`src/rtl/uart_rx.sv`:
```
// UART receiver: 2-flop synchronised RX line, oversampled start/data/parity/stop
// sampling driven by an external tick, with framing and parity error flags.
module uart_rx #(
  parameter int DATA_BITS  = 8,
  parameter int OVERSAMPLE = 16,
  parameter int PARITY_EN  = 0,
  parameter int PARITY_ODD = 0
) (
  input  logic                 i_sys_clk,
  input  logic                 i_rst_n,
  input  logic                 i_clk_en,
  input  logic                 i_rx,
  output logic [DATA_BITS-1:0] o_data,
  output logic                 o_valid,
  output logic                 o_frame_err,
  output logic                 o_parity_err,
  output logic                 o_busy
);

  localparam int TICK_W = $clog2(OVERSAMPLE);
  localparam int BIT_W  = $clog2(DATA_BITS);

  typedef enum logic [2:0] {
    S_IDLE,
    S_START,
    S_DATA,
    S_PARITY,
    S_STOP,
    S_BREAK
  } state_t;

  state_t               state, state_nxt;
  logic                 rx_meta, rx_s;
  logic [TICK_W-1:0]    tick_cnt;
  logic [BIT_W-1:0]     bit_cnt;
  logic [DATA_BITS-1:0] shift;
  logic                 par_err;

  logic mid_start, bit_end, last_bit;
  assign mid_start = (tick_cnt == TICK_W'(OVERSAMPLE/2 - 1));
  assign bit_end   = (tick_cnt == TICK_W'(OVERSAMPLE - 1));
  assign last_bit  = (bit_cnt == BIT_W'(DATA_BITS - 1));
  assign o_busy    = (state != S_IDLE);

  // NOTE: synchroniser flops reset to 1 so an idle (high) line is not seen as a start bit.
  always_ff @(posedge i_sys_clk or negedge i_rst_n) begin
    if (!i_rst_n) begin
      rx_meta <= 1'b1;
      rx_s    <= 1'b1;
    end else begin
      rx_meta <= i_rx;
      rx_s    <= rx_meta;
    end
  end

  // NOTE: state and all registers use non-blocking assignments so every flop
  // samples pre-edge values regardless of statement order.
  always_ff @(posedge i_sys_clk or negedge i_rst_n) begin
    if (!i_rst_n) state <= S_IDLE;
    else          state <= state_nxt;
  end

  // NOTE: state_nxt is defaulted first so no path leaves it unassigned (no latch).
  always_comb begin
    state_nxt = state;
    if (i_clk_en) begin
      unique case (state)
        S_IDLE:   if (!rx_s) state_nxt = S_START;
        S_START:  if (mid_start) state_nxt = rx_s ? S_IDLE : S_DATA;
        S_DATA:   if (bit_end && last_bit) state_nxt = (PARITY_EN != 0) ? S_PARITY : S_STOP;
        S_PARITY: if (bit_end) state_nxt = S_STOP;
        S_STOP:   if (bit_end) state_nxt = rx_s ? S_IDLE : S_BREAK;
        S_BREAK:  if (rx_s) state_nxt = S_IDLE;
        default:  state_nxt = S_IDLE;
      endcase
    end
  end

  always_ff @(posedge i_sys_clk or negedge i_rst_n) begin
    if (!i_rst_n) begin
      tick_cnt     <= '0;
      bit_cnt      <= '0;
      shift        <= '0;
      par_err      <= 1'b0;
      o_data       <= '0;
      o_valid      <= 1'b0;
      o_frame_err  <= 1'b0;
      o_parity_err <= 1'b0;
    end else begin
      o_valid <= 1'b0;
      if (i_clk_en) begin
        unique case (state)
          S_START: begin
            if (mid_start) begin
              tick_cnt <= '0;
              bit_cnt  <= '0;
              par_err  <= 1'b0;
            end else begin
              tick_cnt <= tick_cnt + 1'b1;
            end
          end
          S_DATA: begin
            if (bit_end) begin
              tick_cnt       <= '0;
              shift[bit_cnt] <= rx_s;
              bit_cnt        <= bit_cnt + 1'b1;
            end else begin
              tick_cnt <= tick_cnt + 1'b1;
            end
          end
          S_PARITY: begin
            if (bit_end) begin
              tick_cnt <= '0;
              par_err  <= ((^{shift, rx_s}) != (PARITY_ODD != 0));
            end else begin
              tick_cnt <= tick_cnt + 1'b1;
            end
          end
          S_STOP: begin
            if (bit_end) begin
              tick_cnt     <= '0;
              o_valid      <= 1'b1;
              o_data       <= shift;
              o_frame_err  <= ~rx_s;
              o_parity_err <= par_err;
            end else begin
              tick_cnt <= tick_cnt + 1'b1;
            end
          end
          default: tick_cnt <= '0;
        endcase
      end
    end
  end

endmodule

```
`config.mk`:
```
export PLATFORM = asap7
export DESIGN_NAME = uart_rx
export DESIGN_NICKNAME = d
export VERILOG_FILES = /design/src/rtl/uart_rx.sv
export SDC_FILE = /design/constraint.sdc
export NUM_CORES = 1
export LEC_CHECK = 0
export BUFFER_PORTS_ARGS = -buffer_cell BUFx2_ASAP7_75t_R
export CORE_MARGIN = 0.5
export CORE_UTILIZATION = 28
export CORNER = BC
export DETAILED_ROUTE_END_ITERATION = 10
export PLACE_DENSITY = 0.42
export SETUP_SLACK_MARGIN = 10.0
export SLEW_MARGIN = 20
export SYNTH_ARGS = -nofsm -noshare
export SYNTH_HDL_FRONTEND = slang
export SYNTH_SLANG_ARGS = --single-unit
export TNS_END_PERCENT = 5
```
`constraint.sdc`:
```
# times in ps, capacitances in fF
create_clock -name i_sys_clk -period 325 [get_ports i_sys_clk]
set_input_delay 0 -clock i_sys_clk [delete_from_list [all_inputs] [get_ports i_sys_clk]]
set_output_delay 0 -clock i_sys_clk [all_outputs]
set_load 0.5 [all_outputs]
```
==> results of run 1 <==
kinds of logic (layout without fill, tap and decap cells):
family,after synthesis,count (layout)
AND/OR/NAND/NOR,59,59
buffers and inverters,35,64
other,1,32
AO/OA/AOI/OAI,40,40
XOR/XNOR,9,9
flip-flops,32,32
layout make-up:
type,instances,share of cell area (%)
Clock buffer,7,2.30
Clock inverter,1,0.234
Inverter,29,4.17
Multi-Input combinational cell,108,37.0
Sequential cell,32,39.0
Tap cell,70,6.56
Tie cell,32,4.50
Timing Repair Buffer,27,6.32
state kept, by name (all words and copies together), names as in the netlist:
register,cells
par_err,1
rx_s,1
bit_cnt,3
o_valid,1
tick_cnt,4
o_parity_err,1
state,3
o_data,8
o_frame_err,1
shift,8
rx_meta,1
synthesized netlist by cell type:
master       number  area (sq um)
AO221x2           1         0.160
OAI21x1           3         0.350
TIEHIx1           1        0.0437
XOR2x2            1         0.160
DFFASRHQNx1      32          12.1
NOR2x1            7         0.612
OR2x2             3         0.262
AND3x1            9         0.787
OR3x1             8         0.700
OR2x6             1         0.175
AOI211x1          1         0.175
AOI21x1           3         0.350
INVx2             2         0.117
OAI22x1           2         0.292
OA211x2           1         0.117
OA21x2           20          2.04
AO21x1            4         0.350
OA31x2            1         0.219
OR5x1             1         0.117
AND2x2            4         0.350
AND4x1            2         0.204
NAND2x1          19          1.66
AND5x1            2         0.233
OA22x2            2         0.292
BUFx3             3         0.262
AO221x1           1         0.146
OR4x2             3         0.350
INVx1            27          1.18
XNOR2x2           8          1.28
AO32x1            1         0.117
BUFx2             3         0.219
metrics by stage:
step                      setup slack, ps  std cells
after floorplan                       106        207
after global placement               98.6        286
after detailed placement             96.5        286
after CTS                            92.9        306
after global routing                 86.9        306
final                                92.7        306
layer usage:
| layer | up-vias | wire length, microns | GRT usage [%] |
|---|---|---|---|
| M3 | 43 | 203 | 9.88 |
| M6 | 0 | 0 | 0 |
| M4 | 16 | 20 | 1.66 |
| M1 | 666 | - | - |
| M7 | - | 0 | 0 |
| M5 | 0 | 10 | 1.72 |
| M2 | 982 | 205 | 13.2 |
worst max path at each step:
stage / end / slack, ps
global placement: shift[6]$_DFFE_PN0P_ / 99
global route: shift[4]$_DFFE_PN0P_ / 87
finish: shift[4]$_DFFE_PN0P_ / 93
detailed placement: shift[4]$_DFFE_PN0P_ / 96
floorplan: shift[6]$_DFFE_PN0P_ / 106
CTS: shift[4]$_DFFE_PN0P_ / 93
worst max-delay path: stages, from the launching register on:
cell and delay, ps:
DFFASRHQNx1 61, OR4x2 42, OR5x1 42, OR2x6 24, OR3x1 25, NAND2x1 9
OA21x2 17
power breakdown:
group          leakage (nW)  total (mW)  switching (mW)  internal [mW]
sequential             3.73       0.220          0.0431          0.177
combinational          10.5       0.190          0.0857          0.104
clock                 0.571       0.104          0.0545         0.0500
total                  14.8       0.515           0.183          0.331
==> out/qor.yml, run 1 <==
status:
  status: "finished clean"
worst_hold_path:
  hp-class: "in -> reg"
  worstHoldPathCells: 4
  hold_start: "i_clk_en"
  holdPathEnd: "tick_cnt[3]$_DFFE_PN0P_"
place:
  hpwl_microns: 315
  placed_area_sq_um: 29.5
  place_congestion: 0.501
  portBuffers: 15
power_and_ir_drop:
  ir_drop_mv: 2.60
  power_mw: 0.515
  power.leakage_nw: 14.8
  power_density_nw_per_um2: 16500
layout:
  multi_input_area_sq_um: 11.5
  layout_common_cells: "DFFASRHQNx1 (32), TIEHIx1 (32), BUFx2 (32)"
  fin_util_pct: 34.9
  regArea_sq_um: 12.1
  drive_gt1_share_pct: 34.7
  n_fill_cell: 475
  design_area_sq_um: 31.1
  synthToLayoutAreaGrowth_pct: 22.3
  final_nets: 239
  diodes: 0
global_routing:
  grt_pass1_wl_microns: 746
  grt_start_max_net_pins: 31
  grt-ovfl-total: 0
  grt.total_usage_pct: 5.39
  first_global_vias: 1558
critical_path:
  path_max_fanout: 6
  crit_start: "tick_cnt[0]$_DFFE_PN0P_"
  r2r_setup_slack_ps: 93
  cp.arrival_ps: 258
  start_kind: "flip-flop"
  timing.rr.end: "shift[4]$_DFFE_PN0P_"
  reg2reg_from: "tick_cnt[0]$_DFFE_PN0P_"
  worstSetupEndpointType: "flip-flop"
  reg2reg_depth: 6
  critPathKind: "reg -> reg"
  cp_data_required_time_ps: 351
clock_network:
  clk_pin_slew_ps: 24
  cts_num_sinks: 32
  cts_resized: 0
  clk_latency_ps: 38
  cts_buffers: 5
  root_buffer: "BUFx2"
  hold_buffers: 12
  clk_path_buf_depth: 2
  postCtsSetupRepairBufs: 0
  cts_tree: "built"
  htree_levels: 2
yosys:
  synth_compound_area_share_pct: 18.1
  syn_inst: 176
  syn_avg_cell_area_sq_um: 0.145
  ys_ff_latch: 32
  synthSimpleGateAreaFrac_pct: 21.4
  synth_area_sq_um: 25.5
  synth_xor_area_share_pct: 5.67
  ys.warnings.count: 1
  synthAdderAreaFrac_pct: 0
  synth_comb_area_leader: "simple AND/OR/NAND/NOR gates"
  ys_types: 31
  seq_area_frac_synth_pct: 47.7
floorplanning:
  fp-row-count: 35
  dieArea_sq_um: 111
  pin_count: 16
  floorplan.initialDensity_pct: 28.5
  coreArea_sq_um: 89.3
  die_y_microns: 10.5
  die_w_microns: 10.5
job:
  drv_cap: 0
route:
  wl_per_cell_microns: 1.43
  drc: 0
  routed_via_density: 5.58
  vias: 1707
  drtIter0Drc: 39
  dr.pass1.iters: 3
  postRouteAntennaNets: 0
  wl_microns: 439
timing:
  fin_tns_setup_ps: 0
  post-route-period-util_pct: 71.5
  layout_min_cycle_time_ps: 232
  rsz0062_at_grt: "no"
  worstMarginPinSlew_ps: 102
  slew_headroom_pct: 68.0
  slew_viol_final: 0
  fmax_mhz: 4300
  setup_viol: 0
  clock_skew_ps: 3.71
  timing_hold_violations_final: 0
  hold_slack_ps: 5.52
No activity file was read; power rests on OpenSTA's default activity.
==> inputs of run 2 (changes only) <==
--- a/config.mk
+++ b/config.mk
@@ -10,7 +10,7 @@
 export CORE_UTILIZATION = 28
 export CORNER = BC
 export DETAILED_ROUTE_END_ITERATION = 10
-export PLACE_DENSITY = 0.42
+export PLACE_DENSITY = 0.43
 export SETUP_SLACK_MARGIN = 10.0
 export SLEW_MARGIN = 20
 export SYNTH_ARGS = -nofsm -noshare
==> constraint.sdc (replaced) <==
# times in ps, capacitances in fF
create_clock -name i_sys_clk -period 190 [get_ports i_sys_clk]
set_input_delay 0 -clock i_sys_clk [delete_from_list [all_inputs] [get_ports i_sys_clk]]
set_output_delay 0 -clock i_sys_clk [all_outputs]
set_load 0.5 [all_outputs]
==> out/qor.yml, run 2 (synthesized netlist as in run 1, its figures left out) <==
floorplanning:
  fp-row-count: 35  # unchanged
  dieArea_sq_um: 111  # unchanged
  die_y_microns: 10.5  # unchanged
  pin_count: 16  # unchanged
  coreArea_sq_um: 89.3  # unchanged
  die_w_microns: 10.5  # unchanged
  floorplan.initialDensity_pct: 28.5  # unchanged
critical_path:
  start_kind: "flip-flop"  # unchanged
  worstSetupEndpointType: "flip-flop"  # unchanged
  path_max_fanout: 4  # was 6
  cp.arrival_ps: 227  # was 258 ps
  cp_data_required_time_ps: 215  # was 351 ps
  critPathKind: "reg -> reg"  # unchanged
clock_network:
  clk_latency_ps: 38  # about the same
  htree_levels: 2  # unchanged
  root_buffer: "BUFx2"  # unchanged
  cts_buffers: 5  # unchanged
  cts_num_sinks: 32  # unchanged
  clk_path_buf_depth: 2  # unchanged
  postCtsSetupRepairBufs: 0  # unchanged
  cts_tree: "built"  # unchanged
  clk_pin_slew_ps: 24  # about the same
layout:
  drive_gt1_share_pct: 40.9  # was 34.7%
  synthToLayoutAreaGrowth_pct: 31.0  # was 22.3%
  final_nets: 263  # was 239
  fin_util_pct: 37.3  # was 34.9%
  reg_top3: "o_data (8), shift (8), tick_cnt (4)"  # unchanged
  diodes: 0  # unchanged
  layout_common_cells: "DFFASRHQNx1 (32), TIEHIx1 (32), BUFx2 (30)"  # was DFFASRHQNx1 (32), TIEHIx1 (32), BUFx2 (32)
  design_area_sq_um: 33.3  # was 31.1 sq um
  stdcell_count: 329  # was 306
global_routing:
  grt-ovfl-total: 0  # unchanged
  grt.total_usage_pct: 5.66  # was 5.39%
  grt_start_max_net_pins: 22  # was 31
  first_global_vias: 1641  # was 1558
  grt_pass1_wl_microns: 780  # was 746 microns
status:
  failed_checks: "setup timing"
  status: "complete, but fails checks"  # was finished clean
timing:
  post-route-period-util_pct: 106  # was 71.5%
  hold_slack_ps: 6.26  # was 5.52 ps
  timing_hold_violations_final: 0  # unchanged
  rsz0062_at_grt: "yes"  # was no
  fmax_mhz: 4950  # was 4300 MHz
  setup_viol: 9  # was 0
  clock_skew_ps: 3.90  # was 3.71 ps
  slew_headroom_pct: 84.9  # was 68.0%
  worstMarginPinSlew_ps: 48.2  # was 102 ps
  slew_viol_final: 0  # unchanged
  fin_ws_ps: -12.0  # was 92.7 ps
  fin_tns_setup_ps: -46.7  # was 0 ps
  layout_min_cycle_time_ps: 202  # was 232 ps
route:
  drtIter0Drc: 64  # was 39
  dr.pass1.iters: 3  # unchanged
  routed_via_density: 5.37  # was 5.58
  postRouteAntennaNets: 0  # unchanged
  wl_microns: 471  # was 439 microns
  vias: 1766  # was 1707
  drc: 0  # unchanged
  wl_per_cell_microns: 1.43  # about the same
place:
  place_congestion: 0.498  # was 0.501
  placed_area_sq_um: 31.7  # was 29.5 sq um
  place_inst: 312  # was 286
  preCtsSetupSlack_ps: -6.74  # was 96.5 ps
  portBuffers: 15  # unchanged
  hpwl_microns: 353  # was 315 microns
job:
  drv_cap: 0  # unchanged
worst_hold_path:
  hp-class: "in -> reg"  # unchanged
power_and_ir_drop:
  power_mw: 0.922  # was 0.515 mW
  ir_drop_mv: 6.04  # was 2.60 mV
  power.leakage_nw: 17.4  # was 14.8 nW
  power_density_nw_per_um2: 27600  # was 16500 nW/um^2
run 2: worst paths after layout:
kind	cells after the start	slack [ps]	start	endpoint
worst max register to register	6	-12	tick_cnt[3]$_DFFE_PN0P_	shift[4]$_DFFE_PN0P_
min in group asynchronous	5	8	i_rst_n	tick_cnt[0]$_DFFE_PN0P_
worst max-delay path	6	-12	tick_cnt[3]$_DFFE_PN0P_	shift[4]$_DFFE_PN0P_
max in group asynchronous	5	153	i_rst_n	rx_s$_DFF_PN1_
worst min-delay path	5	6	i_rx	rx_meta$_DFF_PN1_
worst min register to register	1	31	rx_meta$_DFF_PN1_	rx_s$_DFF_PN1_
run 2: per-layer routing:
metal / GRT usage [%] / wire length [microns] / vias up
M5: 1.60 / 9 / 0
M7: 0 / 0 / -
M6: 0 / 0 / 0
M1: - / - / 713
M4: 1.43 / 22 / 15
M3: 10.8 / 225 / 59
M2: 13.8 / 213 / 979
run 2: final cells by class:
cell class                      instances  area (sq um)
Fill cell                             470          56.0
Sequential cell                        32          12.1
Multi-Input combinational cell        108          11.6
Tie cell                               32          1.40
Timing Repair Buffer                   51          4.16
Inverter                               29          1.34
Tap cell                               70          2.04
Clock buffer                            7         0.714
run 2: report_power, final:
part,switching [mW],total [mW],internal [mW]
Sequential,0.0392,0.342,0.303
Combinational,0.190,0.411,0.221
Clock,0.0861,0.169,0.0826
Total,0.315,0.922,0.607
run 2: repair_timing:
item	in CTS	in global routing
setup endpoints to repair	21	24
resized for setup	1	5
hold endpoints to repair	33	0
pin swaps	5	11
hold buffers	10	0
run 2: worst max-delay path, stage by stage, from the launching register on:
cell and delay (ps):
DFFASRHQNx1 46, OR4x2 35, OR5x1 34, OR2x6 22
OR3x1 25, NAND2x1 9, OA21x2 16
==> inputs of run 3 (changes only) <==
--- a/config.mk
+++ b/config.mk
@@ -10,7 +10,7 @@
 export CORE_UTILIZATION = 28
 export CORNER = BC
 export DETAILED_ROUTE_END_ITERATION = 10
-export PLACE_DENSITY = 0.43
+export PLACE_DENSITY = 0.46
 export SETUP_SLACK_MARGIN = 10.0
 export SLEW_MARGIN = 20
 export SYNTH_ARGS = -nofsm -noshare
==> out/qor.yml, run 3 (synthesized netlist as in run 1, its figures left out) <==
power_and_ir_drop:
  power_density_nw_per_um2: 27900  # was 27600 nW/um^2
  power_mw: 0.938  # was 0.922 mW
  p_int_mw: 0.608  # was 0.607 mW
  ir_drop_mv: 4.98  # was 6.04 mV
  p_comb_share_pct: 45.3  # was 44.6%
  switching_share_pct: 35.2  # was 34.2%
  clockPowerShare_pct: 18.4  # was 18.3%
  power.leakage_nw: 17.6  # was 17.4 nW
  p_switching_mw: 0.330  # was 0.315 mW
  p_seq_share_pct: 36.3  # was 37.1%
layout:
  synthToLayoutAreaGrowth_pct: 32.1  # was 31.0%
  final_nets: 266  # was 263
  drive_gt1_share_pct: 42.2  # was 40.9%
  diodes: 0  # unchanged
  layout_common_cells: "DFFASRHQNx1 (32), TIEHIx1 (32), BUFx2 (32)"  # was DFFASRHQNx1 (32), TIEHIx1 (32), BUFx2 (30)
  fin_util_pct: 37.6  # was 37.3%
  reg_top3: "o_data (8), shift (8), tick_cnt (4)"  # unchanged
timing:
  worstMarginPinSlew_ps: 96.7  # was 48.2 ps
  hold_slack_ps: 5.21  # was 6.26 ps
  setup_viol: 12  # was 9
  post-route-period-util_pct: 108  # was 106%
  clock_skew_ps: 3.26  # was 3.90 ps
  fin_ws_ps: -14.3  # was -12.0 ps
  rsz0062_at_grt: "yes"  # unchanged
  layout_min_cycle_time_ps: 204  # was 202 ps
  timing_hold_violations_final: 0  # unchanged
  fmax_mhz: 4890  # was 4950 MHz
  slew_headroom_pct: 69.8  # was 84.9%
  fin_tns_setup_ps: -76.6  # was -46.7 ps
  slew_viol_final: 0  # unchanged
route:
  postRouteAntennaNets: 0  # unchanged
  vias: 1756  # was 1766
  routed_via_density: 5.27  # was 5.37
  wl_per_cell_microns: 1.35  # was 1.43 microns
  drtIter0Drc: 18  # was 64
  drc: 0  # unchanged
  wl_microns: 449  # was 471 microns
  dr.pass1.iters: 3  # unchanged
clock_network:
  clk_path_buf_depth: 2  # unchanged
  cts_buffers: 5  # unchanged
  clk_latency_ps: 38  # about the same
  root_buffer: "BUFx2"  # unchanged
  clk_pin_slew_ps: 24  # about the same
  postCtsSetupRepairBufs: 0  # unchanged
  cts_tree: "built"  # unchanged
  cts_num_sinks: 32  # unchanged
  htree_levels: 2  # unchanged
floorplanning:
  pin_count: 16  # unchanged
  fp-row-count: 35  # unchanged
  coreArea_sq_um: 89.3  # unchanged
  die_y_microns: 10.5  # unchanged
  floorplan.initialDensity_pct: 28.5  # unchanged
  die_w_microns: 10.5  # unchanged
  dieArea_sq_um: 111  # unchanged
critical_path:
  cp.arrival_ps: 230  # was 227 ps
  r2r_setup_slack_ps: -14  # was -12 ps
  cp_data_required_time_ps: 216  # was 215 ps
  worstSetupEndpointType: "flip-flop"  # unchanged
  path_max_fanout: 5  # was 4
  critPathKind: "reg -> reg"  # unchanged
  start_kind: "flip-flop"  # unchanged
global_routing:
  grt.total_usage_pct: 5.49  # was 5.66%
  first_global_vias: 1614  # was 1641
  grt-ovfl-total: 0  # unchanged
  grt_start_max_net_pins: 31  # was 22
  grt_pass1_wl_microns: 759  # was 780 microns
place:
  portBuffers: 15  # unchanged
  preCtsSetupSlack_ps: -9.48  # was -6.74 ps
  place_congestion: 0.525  # was 0.498
  hpwl_microns: 344  # was 353 microns
worst_hold_path:
  hp-class: "in -> reg"  # unchanged
status:
  failed_checks: "setup timing"  # unchanged
  status: "complete, but fails checks"  # unchanged
job:
  drv_cap: 0  # unchanged
## run 3: metrics by stage
| step | std cells | area, sq um |
|---|---|---|
| after floorplan | 207 | 26.8 |
| after global placement | 313 | 31.8 |
| after detailed placement | 313 | 31.8 |
| after CTS | 333 | 33.5 |
| after global routing | 333 | 33.6 |
| final | 333 | 33.6 |
## run 3: power groups by stage
stage / logic [mW] / registers, mW / clock network [mW]
floorplan: 0.291 / 0.352 / 0
CTS: 0.427 / 0.341 / 0.178
global placement: 0.417 / 0.348 / 0
global route: 0.448 / 0.344 / 0.186
finish: 0.425 / 0.340 / 0.172
detailed placement: 0.415 / 0.348 / 0
## run 3: repair_timing
item,4_1_cts,5_1_grt
pin swaps,8,9
setup endpoints to repair,21,24
hold endpoints to repair,37,0
hold buffers,12,0
resized for setup,2,3
## run 3: area by class of cell
class	count	area, sq um
clock buffers	6	0.598
repair buffers	54	4.33
tie cells	32	1.40
multi-input cells	108	11.6
well taps	70	2.04
flip-flops and latches	32	12.1
clock inverters	2	0.160
fillers	445	55.7
inverters	29	1.34
## run 3: worst max-delay path, cell delays in order, from the launching register on
cell and delay (ps):
DFFASRHQNx1 51, OR4x2 33, OR5x1 35, OR2x6 23
OR3x1 25, NAND2x1 9, OA21x2 16
## run 3: worst paths after layout
kind | endpoint | depth (start not counted) | start
worst max-delay path | shift[6]$_DFFE_PN0P_ | 6 | tick_cnt[2]$_DFFE_PN0P_
worst min-delay path | tick_cnt[1]$_DFFE_PN0P_ | 5 | i_clk_en
worst max register to register | shift[6]$_DFFE_PN0P_ | 6 | tick_cnt[2]$_DFFE_PN0P_
worst min register to register | rx_s$_DFF_PN1_ | 1 | rx_meta$_DFF_PN1_
max in group asynchronous | bit_cnt[2]$_DFFE_PN0P_ | 6 | i_rst_n
min in group asynchronous | rx_s$_DFF_PN1_ | 6 | i_rst_n
## run 3: metal layers
| layer | part of all wire (%) | GRT usage (%) | wire [microns] | up-vias |
|---|---|---|---|---|
| M2 | 42 | 12.0 | 187 | 968 |
| M3 | 51 | 11.4 | 231 | 57 |
| M6 | 0 | 0 | 0 | 0 |
| M1 | - | - | - | 720 |
| M7 | 0 | 0 | 0 | - |
| M4 | 4.7 | 1.66 | 21 | 11 |
| M5 | 2.0 | 1.60 | 9 | 0 |
